### src/rtl/regfile_wb_arbiter_if.sv
// rtl/regfile_wb_arbiter_if.sv - writeback request, scoreboard query and regfile write bundle
interface regfile_wb_arbiter_if #(
   parameter int NREQ       = 3,
   parameter int DATA_SIZE  = 32,
   parameter int SELEC_SIZE = 5
);
   logic [NREQ-1:0]            req_valid;
   logic [NREQ*SELEC_SIZE-1:0] req_rd;
   logic [NREQ*DATA_SIZE-1:0]  req_data;
   logic [NREQ-1:0]            req_ready;
   logic                       claim_valid;
   logic [SELEC_SIZE-1:0]      claim_rd;
   logic [SELEC_SIZE-1:0]      query_rs;
   logic [SELEC_SIZE-1:0]      query_rt;
   logic                       busy_s;
   logic                       busy_t;
   logic [SELEC_SIZE-1:0]      wr_rd;
   logic [DATA_SIZE-1:0]       wr_data;
   logic                       wr_we;

   modport master (
      output req_valid, req_rd, req_data, claim_valid, claim_rd, query_rs, query_rt,
      input  req_ready, busy_s, busy_t, wr_rd, wr_data, wr_we
   );

   modport slave (
      input  req_valid, req_rd, req_data, claim_valid, claim_rd, query_rs, query_rt,
      output req_ready, busy_s, busy_t, wr_rd, wr_data, wr_we
   );
endinterface

### src/rtl/regfile_wb_arbiter.sv
// rtl/regfile_wb_arbiter.sv - round-robin regfile write-port arbiter with pending-write scoreboard
module regfile_wb_arbiter #(
   parameter int NREQ       = 3,
   parameter int DATA_SIZE  = 32,
   parameter int SELEC_SIZE = 5,
   parameter int ADDRESSES  = 32
) (
   input  logic                   clk,
   input  logic                   rst_n,
   regfile_wb_arbiter_if.slave    bus
);
   localparam int PTR_W = $clog2(NREQ);

   logic [PTR_W-1:0]      rr_ptr_q, rr_ptr_d;
   logic [PTR_W-1:0]      grant_idx;
   logic [PTR_W:0]        cand;
   logic                  grant_any;
   logic [NREQ-1:0]       grant;
   logic [SELEC_SIZE-1:0] sel_rd;
   logic [DATA_SIZE-1:0]  sel_data;

   logic                  wr_we_q, wr_we_d;
   logic [SELEC_SIZE-1:0] wr_rd_q, wr_rd_d;
   logic [DATA_SIZE-1:0]  wr_data_q, wr_data_d;
   logic [ADDRESSES-1:0]  sb_q, sb_d;

   // Walk the requesters starting at the pointer; the first valid one wins.
   always_comb begin
      grant_any = 1'b0;
      grant_idx = '0;
      cand      = '0;
      for (int k = 0; k < NREQ; k++) begin
         cand = {1'b0, rr_ptr_q} + (PTR_W+1)'(k);
         if (cand >= (PTR_W+1)'(NREQ)) begin
            cand = cand - (PTR_W+1)'(NREQ);
         end
         if (!grant_any && bus.req_valid[cand[PTR_W-1:0]]) begin
            grant_any = 1'b1;
            grant_idx = cand[PTR_W-1:0];
         end
      end
   end

   assign grant         = grant_any ? (NREQ'(1) << grant_idx) : '0;
   assign bus.req_ready = rst_n ? grant : '0;
   assign sel_rd        = bus.req_rd[grant_idx*SELEC_SIZE +: SELEC_SIZE];
   assign sel_data      = bus.req_data[grant_idx*DATA_SIZE +: DATA_SIZE];

   always_comb begin
      rr_ptr_d = rr_ptr_q;
      if (grant_any) begin
         rr_ptr_d = (grant_idx == PTR_W'(NREQ-1)) ? '0 : grant_idx + 1'b1;
      end
   end

   // A grant to r0 still completes the handshake but never reaches the regfile.
   always_comb begin
      wr_we_d   = grant_any && (sel_rd != '0);
      wr_rd_d   = wr_rd_q;
      wr_data_d = wr_data_q;
      if (wr_we_d) begin
         wr_rd_d   = sel_rd;
         wr_data_d = sel_data;
      end
   end

   // Clear first so a same-edge claim of the retiring register keeps it pending.
   always_comb begin
      sb_d = sb_q;
      if (wr_we_q && ({1'b0, wr_rd_q} < (SELEC_SIZE+1)'(ADDRESSES))) begin
         sb_d[wr_rd_q] = 1'b0;
      end
      if (bus.claim_valid && (bus.claim_rd != '0) &&
          ({1'b0, bus.claim_rd} < (SELEC_SIZE+1)'(ADDRESSES))) begin
         sb_d[bus.claim_rd] = 1'b1;
      end
      sb_d[0] = 1'b0;
   end

   always_ff @(posedge clk or negedge rst_n) begin
      if (!rst_n) begin
         rr_ptr_q  <= '0;
         wr_we_q   <= 1'b0;
         wr_rd_q   <= '0;
         wr_data_q <= '0;
         sb_q      <= '0;
      end else begin
         rr_ptr_q  <= rr_ptr_d;
         wr_we_q   <= wr_we_d;
         wr_rd_q   <= wr_rd_d;
         wr_data_q <= wr_data_d;
         sb_q      <= sb_d;
      end
   end

   assign bus.busy_s  = ({1'b0, bus.query_rs} < (SELEC_SIZE+1)'(ADDRESSES)) ? sb_q[bus.query_rs] : 1'b0;
   assign bus.busy_t  = ({1'b0, bus.query_rt} < (SELEC_SIZE+1)'(ADDRESSES)) ? sb_q[bus.query_rt] : 1'b0;
   assign bus.wr_we   = wr_we_q;
   assign bus.wr_rd   = wr_rd_q;
   assign bus.wr_data = wr_data_q;
endmodule

### src/flat_wrapper.sv
// flat-port wrapper written by rule: the top's interface ports become plain ports
module regfile_wb_arbiter_flat 
#(
   parameter int NREQ       = 3,
   parameter int DATA_SIZE  = 32,
   parameter int SELEC_SIZE = 5,
   parameter int ADDRESSES  = 32
)
  (clk, rst_n, bus_req_valid, bus_req_rd, bus_req_data, bus_claim_valid, bus_claim_rd, bus_query_rs, bus_query_rt, bus_req_ready, bus_busy_s, bus_busy_t, bus_wr_rd, bus_wr_data, bus_wr_we);
  regfile_wb_arbiter_if #(.NREQ(NREQ), .DATA_SIZE(DATA_SIZE), .SELEC_SIZE(SELEC_SIZE)) bus_i ();
  input  logic clk;
  input  logic rst_n;
  input wire logic [$bits(bus_i.req_valid)-1:0] bus_req_valid;
  input wire logic [$bits(bus_i.req_rd)-1:0] bus_req_rd;
  input wire logic [$bits(bus_i.req_data)-1:0] bus_req_data;
  input wire logic [$bits(bus_i.claim_valid)-1:0] bus_claim_valid;
  input wire logic [$bits(bus_i.claim_rd)-1:0] bus_claim_rd;
  input wire logic [$bits(bus_i.query_rs)-1:0] bus_query_rs;
  input wire logic [$bits(bus_i.query_rt)-1:0] bus_query_rt;
  output wire logic [$bits(bus_i.req_ready)-1:0] bus_req_ready;
  output wire logic [$bits(bus_i.busy_s)-1:0] bus_busy_s;
  output wire logic [$bits(bus_i.busy_t)-1:0] bus_busy_t;
  output wire logic [$bits(bus_i.wr_rd)-1:0] bus_wr_rd;
  output wire logic [$bits(bus_i.wr_data)-1:0] bus_wr_data;
  output wire logic [$bits(bus_i.wr_we)-1:0] bus_wr_we;
  assign bus_i.req_valid = bus_req_valid;
  assign bus_i.req_rd = bus_req_rd;
  assign bus_i.req_data = bus_req_data;
  assign bus_i.claim_valid = bus_claim_valid;
  assign bus_i.claim_rd = bus_claim_rd;
  assign bus_i.query_rs = bus_query_rs;
  assign bus_i.query_rt = bus_query_rt;
  assign bus_req_ready = bus_i.req_ready;
  assign bus_busy_s = bus_i.busy_s;
  assign bus_busy_t = bus_i.busy_t;
  assign bus_wr_rd = bus_i.wr_rd;
  assign bus_wr_data = bus_i.wr_data;
  assign bus_wr_we = bus_i.wr_we;
  regfile_wb_arbiter #(.NREQ(NREQ), .DATA_SIZE(DATA_SIZE), .SELEC_SIZE(SELEC_SIZE), .ADDRESSES(ADDRESSES)) u_core (.clk(clk), .rst_n(rst_n), .bus(bus_i));
endmodule
### config.mk
export PLATFORM = asap7
export DESIGN_NAME = regfile_wb_arbiter_flat
export DESIGN_NICKNAME = d
export VERILOG_FILES = /design/src/rtl/regfile_wb_arbiter_if.sv /design/src/rtl/regfile_wb_arbiter.sv /design/src/flat_wrapper.sv
export SDC_FILE = /design/constraint.sdc
export NUM_CORES = 1
export LEC_CHECK = 0
export ABC_CLOCK_PERIOD_IN_PS = 640
export BUFFER_PORTS_ARGS = -buffer_cell BUFx2_ASAP7_75t_R
export CAP_MARGIN = 10
export CELL_PAD_IN_SITES_DETAIL_PLACEMENT = 1
export CELL_PAD_IN_SITES_GLOBAL_PLACEMENT = 1
export CORE_ASPECT_RATIO = 0.5
export CORE_UTILIZATION = 40
export CORNER = BC
export CTS_CLUSTER_DIAMETER = 40
export DETAILED_ROUTE_END_ITERATION = 8
export PLACE_DENSITY_LB_ADDON = 0.1
export SYNTH_ARGS = -nofsm -noshare
export SYNTH_HDL_FRONTEND = slang
export SYNTH_SLANG_ARGS = --single-unit
### constraint.sdc
# times in ps, capacitances in fF
create_clock -name clk -period 640 [get_ports clk]
set_clock_uncertainty 10 [all_clocks]
set_input_delay 64 -clock clk [delete_from_list [all_inputs] [get_ports clk]]
set_output_delay 64 -clock clk [all_outputs]
set_load 0.5 [all_outputs]
==> results of run 1 <==
## per-layer routing
metal	part of all wire (%)	vias up	GRT usage (%)
M4	9.5	110	4.26
M3	49	337	19.7
M5	5.1	0	2.99
M6	0	0	0
M2	36	3380	19.6
M7	0	-	0
M1	-	2450	-
## power by group through the flow
stage	combinational [mW]	sequential [mW]	clock [mW]
after global routing	0.325	0.300	0.133
after detailed placement	0.310	0.299	0
final	0.309	0.295	0.127
after floorplan	0.254	0.284	0
after CTS	0.311	0.295	0.128
after global placement	0.305	0.298	0
## metrics by stage
step / cell area, µm² / power [mW] / hold slack, ps / util (%)
floorplan: 79.5 / 0.538 / 27.2 / -
global placement: 89.9 / 0.603 / 28.6 / 48.8
detailed placement: 90.2 / 0.610 / 28.7 / 49.0
CTS: 92.0 / 0.734 / 25.9 / 50.0
global route: 92.0 / 0.758 / 25.5 / 50.0
finish: 92.0 / 0.731 / 26.6 / 50.0
## kinds of logic (layout without fill, tap and decap cells)
| logic type | Yosys count | after routing | share of synthesized area (%) |
|---|---|---|---|
| compound gates | 236 | 236 | 32.9 |
| simple gates | 182 | 182 | 21.0 |
| buf+inv | 126 | 277 | 10.8 |
| flops | 71 | 71 | 35.2 |
| other cells | 1 | 71 | 0.0572 |
## state kept, by name (all words and copies together), names as in the netlist
name and flops:
u_core.rr_ptr_q 2, u_core.bus.wr_we 1, u_core.bus.wr_rd 5, u_core.sb_q 31, u_core.bus.wr_data 32
## worst max-delay path by stage
stage | start | to | slack (ps) | cells past startpoint
6_report | u_core.rr_ptr_q[1] | u_core.bus.wr_data[22] | 261 | 9
4_1_cts | u_core.rr_ptr_q[1] | u_core.bus.wr_data[14] | 263 | 9
3_5_place_dp | bus_req_valid[1] | u_core.bus.wr_data[11] | 237 | 10
3_3_place_gp | bus_req_valid[1] | u_core.bus.wr_data[8] | 220 | 9
5_1_grt | u_core.rr_ptr_q[1] | u_core.bus.wr_data[8] | 245 | 9
2_1_floorplan | bus_query_rs[1] | bus_busy_s | 361 | 8
## worst reg2reg max path, stage delays in order, from the launching register on
cell and delay (ps):
DFFASRHQNx1 44, INVx1 15, OA21x2 25, OAI21x1 77
AO32x1 47, AND4x2 33, AOI21x1 22, BUFx12f 25
BUFx3 41, OAI22x1 23
## synth_stat cells (4+ instances only)
library cell / instances
OA211x2: 29
BUFx2: 31
OAI22x1: 39
AND4x1: 4
DFFASRHQNx1: 71
NOR2x1: 8
OR3x1: 17
AND3x1: 22
OA21x2: 6
AO32x1: 4
AO21x1: 120
BUFx12f: 7
AOI21x1: 28
INVx1: 82
NAND2x1: 59
AND2x2: 68
OAI21x1: 8
## area by class of cell
type / instances / area [µm²]
clock buffers: 12 / 1.56
inverters: 84 / 3.70
tie cells: 71 / 3.11
repair buffers: 178 / 13.2
clock inverters: 3 / 0.277
flip-flops and latches: 71 / 26.9
fillers: 1408 / 92.2
well taps: 70 / 2.04
multi-input cells: 418 / 41.2
==> load_flow_metrics.sql, run 1 <==
INSERT INTO impl_metrics (metric_group, metric, value, unit) VALUES
('outcome', 'outcome', 'finished, final reports clean', ''),
('hold_path', 'whs_path_depth', '3', ''),
('routing', 'antenna_violating_nets_post_route', '0', ''),
('critical_path', 'reg2reg_setup_slack', '261', 'ps'),
('routing', 'first_iter_violations', '87', ''),
('critical_path', 'worstSetupStartpointType', 'register', ''),
('floorplan', 'die_x', '21.6', 'µm'),
('place', 'hpwl', '1550', 'µm'),
('critical_path', 'timing.critical_path.cells', 'INVx1 -> OA21x2 -> OAI21x1 -> AO32x1 -> AND4x2 -> AOI21x1 -> BUFx12f -> BUFx3 -> OAI22x1', ''),
('pwr', 'seq_power_share', '40.4', '%'),
('floorplan', 'floorplan.initialDensity', '41.5', '%'),
('global_route', 'grt_max_degree', '75', ''),
('cts', 'tritoncts_num_sinks', '71', ''),
('layout', 'net_count_of_the_finished_layout', '965', ''),
('critical_path', 'cp_max_fo', '38', ''),
('yosys', 'synth_ff_type', 'DFFASRHQNx1', ''),
('routing', 'post-route-drc-count', '0', ''),
('cts', 'postCtsResizedCells', '0', ''),
('cts', 'tritoncts_clock_tree', 'built', ''),
('sta', 'hold_viol_final', '0', ''),
('global_route', 'groute.usage.overall', '9.54', '%'),
('sta', 'min_period', '379', 'ps'),
('critical_path', 'critical_path.reg2reg.startpoint', 'u_core.rr_ptr_q[1]', ''),
('pwr', 'cellPowerDensity', '7940', 'mW/mm²'),
('global_route', 'grt_remaining_overflow', '0', ''),
('routing', 'wl_m3', '963', 'µm'),
('sta', 'tightest_slew', '278', 'ps'),
('pwr', 'ir_worst_vdd', '1.76', 'mV'),
('layout', 'commonest_non_fill_non_tap_cell_in_the_layout', 'BUFx2', ''),
('pwr', 'switching_share', '37.3', '%'),
('cts', 'clk_root_buffer_cell', 'BUFx4', ''),
('cts', 'ctsHtreeMaxLevel', '3', ''),
('layout', 'post_layout_nonfiller_instances', '907', ''),
('sta', 'max_freq', '2640', 'MHz'),
('yosys', 'yosysSeqAreaShare', '35.2', '%'),
('yosys', 'postSynth.asyncResetShare', '100', '%'),
('layout', 'proportion_of_layout_cells_with_a_drive_suffix_above_1', '36.2', '%'),
('yosys', 'synthesis.yosys.warnings', '1', ''),
('critical_path', 'critPathBufInv', '3', ''),
('floorplan', 'floorplan.io_pins', '175', ''),
('critical_path', 'worstSetupEndpointType', 'register', ''),
('floorplan', 'fp.dieArea', '254', 'µm²'),
('yosys', 'syn_inst', '616', ''),
('pwr', 'internal-power', '0.459', 'mW'),
('pwr', 'power_frac_clock', '17.4', '%'),
('critical_path', 'crit_required', '661', 'ps'),
('sta', 'setup-violations-final', '0', ''),
('hold_path', 'hold-path-endpoint', 'u_core.sb_q[2]', ''),
('sta', 'finalSetupTns', '0', 'ps'),
('yosys', 'yosys.area.top_type', 'DFFASRHQNx1', ''),
('global_route', 'first_pass_grt_wire_length', '3110', 'µm'),
('yosys', 'avgSynthCellArea', '0.124', 'µm²'),
('routing', 'm2Wirelength', '717', 'µm'),
('sta', 'post-route-period-util', '59.2', '%'),
('routing', 'routed_wire_length_per_instance', '2.17', 'µm'),
('sta', 'post-route-worst-setup-slack', '261', 'ps'),
('routing', 'num_vias', '6277', ''),
('layout', 'area_growth', '20.4', '%'),
('cts', 'ctsLongestPathBuffers', '2', ''),
('yosys', 'post_synth_num_cell_types', '27', ''),
('critical_path', 'worstRegToRegCells', '9', ''),
('place', 'pre_cts_slack', '237', 'ps'),
('sta', 'rsz_0062_raised_after_global_routing', 'no', ''),
('floorplan', 'placement_rows', '35', ''),
('yosys', 'synthDominantCellAreaShare', '35.2', '%'),
('pwr', 'combPwrFrac', '42.2', '%'),
('place', 'buffer_ports.inserted', '174', ''),
('pwr', 'power.net_switching', '0.272', 'mW'),
('critical_path', 'crit_slowest_cell', 'OAI21x1', ''),
('place', 'gp_congestion', '0.538', ''),
('cts', 'clk_pin_slew_worst_paths', '18', 'ps');
No activity file was read; power rests on OpenSTA's default activity.
==> run 2, diff against run 1 <==
--- a/config.mk
+++ b/config.mk
@@ -5,7 +5,7 @@
 export SDC_FILE = /design/constraint.sdc
 export NUM_CORES = 1
 export LEC_CHECK = 0
-export ABC_CLOCK_PERIOD_IN_PS = 640
+export ABC_CLOCK_PERIOD_IN_PS = 350
 export BUFFER_PORTS_ARGS = -buffer_cell BUFx2_ASAP7_75t_R
 export CAP_MARGIN = 10
 export CELL_PAD_IN_SITES_DETAIL_PLACEMENT = 1
==> constraint.sdc (replaced) <==
# times in ps, capacitances in fF
create_clock -name clk -period 350 [get_ports clk]
set_clock_uncertainty 10 [all_clocks]
set_input_delay 35 -clock clk [delete_from_list [all_inputs] [get_ports clk]]
set_output_delay 35 -clock clk [all_outputs]
set_load 0.5 [all_outputs]
==> run 2 against run 1 <==
Against the previous run: setup slack got worse by 200 ps; hold slack got worse by 24 ps; critical endpoint is now bus_req_ready[0]; sequential power increased by 82%; wire length decreased by 3.6%; global-route usage decreased by 0.25 points; critical path depth decreased by 4; largest cell class unchanged; utilization increased by 0.36 points.
==> load_flow_metrics.sql, run 2 (synthesis gave the netlist of run 1 again) <==
INSERT INTO impl_metrics (metric_group, metric, value, unit) VALUES
('layout', 'largest_reg_flops', '32', ''),
('sta', 'post-route-worst-setup-slack', '62.0', 'ps'),
('sta', 'post-route-period-util', '82.3', '%'),
('place', 'pre_cts_slack', '69.7', 'ps'),
('critical_path', 'worst-endpoint-arrival', '243', 'ps'),
('routing', 'antenna_violating_nets_post_route', '0', ''),
('layout', 'ff_latch_area', '26.9', 'µm²'),
('cts', 'holdBufCountCts', '4', ''),
('layout', 'net_count_of_the_finished_layout', '974', ''),
('layout', 'fillCellCount', '1413', ''),
('critical_path', 'worstSetupStartpointType', 'register', ''),
('routing', 'dr.pass1.iters', '4', ''),
('cts', 'clk_root_buffer_cell', 'BUFx4', ''),
('cts', 'tritoncts_clock_tree', 'built', ''),
('sta', 'max_freq', '3470', 'MHz'),
('place', 'placement.cell_area', '90.5', 'µm²'),
('place', 'gp_congestion', '0.539', ''),
('global_route', 'groute.layer.m2.usage', '19.3', '%'),
('global_route', 'grt_max_degree', '43', ''),
('routing', 'detail_route.wirelength', '1900', 'µm'),
('sta', 'setup-violations-final', '0', ''),
('critical_path', 'worstSetupPathType', 'register to primary output', ''),
('place', 'hpwl', '1520', 'µm'),
('outcome', 'outcome', 'finished, final reports clean', ''),
('sta', 'max_slew_margin', '66.3', '%'),
('cts', 'clk_pin_slew_worst_paths', '17', 'ps'),
('layout', 'num_antenna_cells', '0', ''),
('critical_path', 'cp_max_fo', '34', ''),
('global_route', 'globalRoutem4Util', '4.50', '%'),
('critical_path', 'crit_slowest_cell', 'DFFASRHQNx1', ''),
('cts', 'worst_skew_pair_latency', '46', 'ps'),
('global_route', 'first_pass_grt_wire_length', '3020', 'µm'),
('sta', 'hold_viol_final', '0', ''),
('critical_path', 'timing.critical_path.cells', 'AO21x1 -> AND2x2 -> OR2x2 -> AND4x1 -> BUFx2', ''),
('critical_path', 'crit_required', '305', 'ps'),
('cts', 'postCtsResizedCells', '0', ''),
('run', 'max_cap_viol_count', '0', ''),
('pwr', 'cellPowerDensity', '14400', 'mW/mm²'),
('critical_path', 'worstSetupEndpointType', 'primary output', ''),
('sta', 'finalSetupTns', '0', 'ps'),
('global_route', 'grt.m3_usage', '18.5', '%'),
('layout', 'multi_input_comb_area', '41.2', 'µm²'),
('global_route', 'groute.usage.overall', '9.29', '%'),
('cts', 'cts-buffers-inserted', '9', ''),
('sta', 'final.hold.worst_slack', '2.84', 'ps'),
('pwr', 'total_leakage_power', '46.3', 'nW'),
('sta', 'rsz_0062_raised_after_global_routing', 'no', ''),
('routing', 'num_vias', '6251', ''),
('hold_path', 'worst_min_delay_path_class', 'input pin to register', ''),
('place', 'buffer_ports.inserted', '174', ''),
('floorplan', 'floorplan.io_pins', '175', ''),
('layout', 'commonest_non_fill_non_tap_cell_in_the_layout', 'BUFx2', ''),
('global_route', 'gr-max-usage-layer', 'M2', ''),
('routing', 'routed_wire_length_per_instance', '2.07', 'µm'),
('global_route', 'grt_remaining_overflow', '0', ''),
('layout', 'finish.utilization', '50.3', '%'),
('routing', 'first_iter_violations', '92', ''),
('cts', 'ctsLongestPathBuffers', '2', ''),
('floorplan', 'fp.dieArea', '254', 'µm²'),
('layout', 'proportion_of_layout_cells_with_a_drive_suffix_above_1', '36.9', '%'),
('critical_path', 'critical-path-top-delay-family', 'simple AND/OR/NAND/NOR gates', ''),
('floorplan', 'floorplan.initialDensity', '41.5', '%'),
('floorplan', 'die_x', '21.6', 'µm'),
('floorplan', 'floorplan.die.height', '11.8', 'µm'),
('floorplan', 'placement_rows', '35', ''),
('routing', 'post_drt_via_cell_ratio', '6.82', ''),
('cts', 'post_cts.repair.setup_buffers', '0', ''),
('sta', 'min_period', '288', 'ps'),
('critical_path', 'slowest_delay', '53', 'ps'),
('layout', 'final_cell_mix', 'BUFx2, AO21x1, INVx1', ''),
('sta', 'tightest_slew', '108', 'ps'),
('pwr', 'ir_worst_vdd', '3.44', 'mV'),
('cts', 'tritoncts_num_sinks', '71', ''),
('critical_path', 'critPathBufInv', '1', ''),
('layout', 'post_route_cell_area', '92.7', 'µm²'),
('routing', 'post-route-drc-count', '0', ''),
('floorplan', 'core_region', '184', 'µm²'),
('cts', 'ctsHtreeMaxLevel', '3', ''),
('sta', 'count_of_pins_over_their_slew_limit', '0', ''),
('layout', 'area_growth', '21.3', '%'),
('global_route', 'grt_pass1_vias', '6269', '');
[run 2: cell types whose count changed in the layout (fill, tap and decap cells not counted), sizes merged]
| cell | previous run | this run |
|---|---|---|
| BUF | 190 | 199 |
[run 2: per-stage QoR]
stage	total power [mW]	cells
4_1_cts	1.34	916
3_5_place_dp	1.11	897
6_report	1.34	916
5_1_grt	1.39	916
2_1_floorplan	0.984	686
3_3_place_gp	1.10	897
[run 2: final timing paths]
kind / start / to / slack (ps) / depth (start not counted)
worst max-delay path: u_core.rr_ptr_q[0] / bus_req_ready[0] / 62 / 5
worst min-delay path: bus_claim_rd[2] / u_core.sb_q[19] / 3 / 3
worst max register to register: u_core.rr_ptr_q[0] / u_core.bus.wr_data[12] / 72 / 8
worst min register to register: u_core.bus.wr_data[25] / u_core.bus.wr_data[25] / 28 / 1
max in group asynchronous: rst_n / u_core.sb_q[1] / 232 / 3
min in group asynchronous: rst_n / u_core.bus.wr_data[17] / 4 / 2
[run 2: cell type report]
class                      count  area share [%]
tie                           71            3.35
clock buffer                  12            1.75
multi-input combinational    418            44.5
tap                           70            2.20
inverter                      84            3.99
timing repair buffer         187            14.9
sequential                    71            29.0
clock inverter                 3           0.299
[run 2: layer usage]
layer | up-vias | routed length [µm]
M1 | 2468 | -
M2 | 3316 | 691
M3 | 350 | 891
M4 | 117 | 198
M5 | 0 | 117
M6 | 0 | 0
M7 | - | 0
[run 2: tightest hold or removal path, cell delays in order]
cell and delay, ps:
BUFx2 15, OR3x1 15, OAI21x1 7
[run 2: report_power, final]
group          total [mW]  switching [mW]  leakage, nW  internal [mW]
clock               0.236           0.111         1.58          0.125
sequential          0.536           0.115         8.19          0.421
combinational       0.564           0.266         36.5          0.298
total                1.34           0.492         46.3          0.844
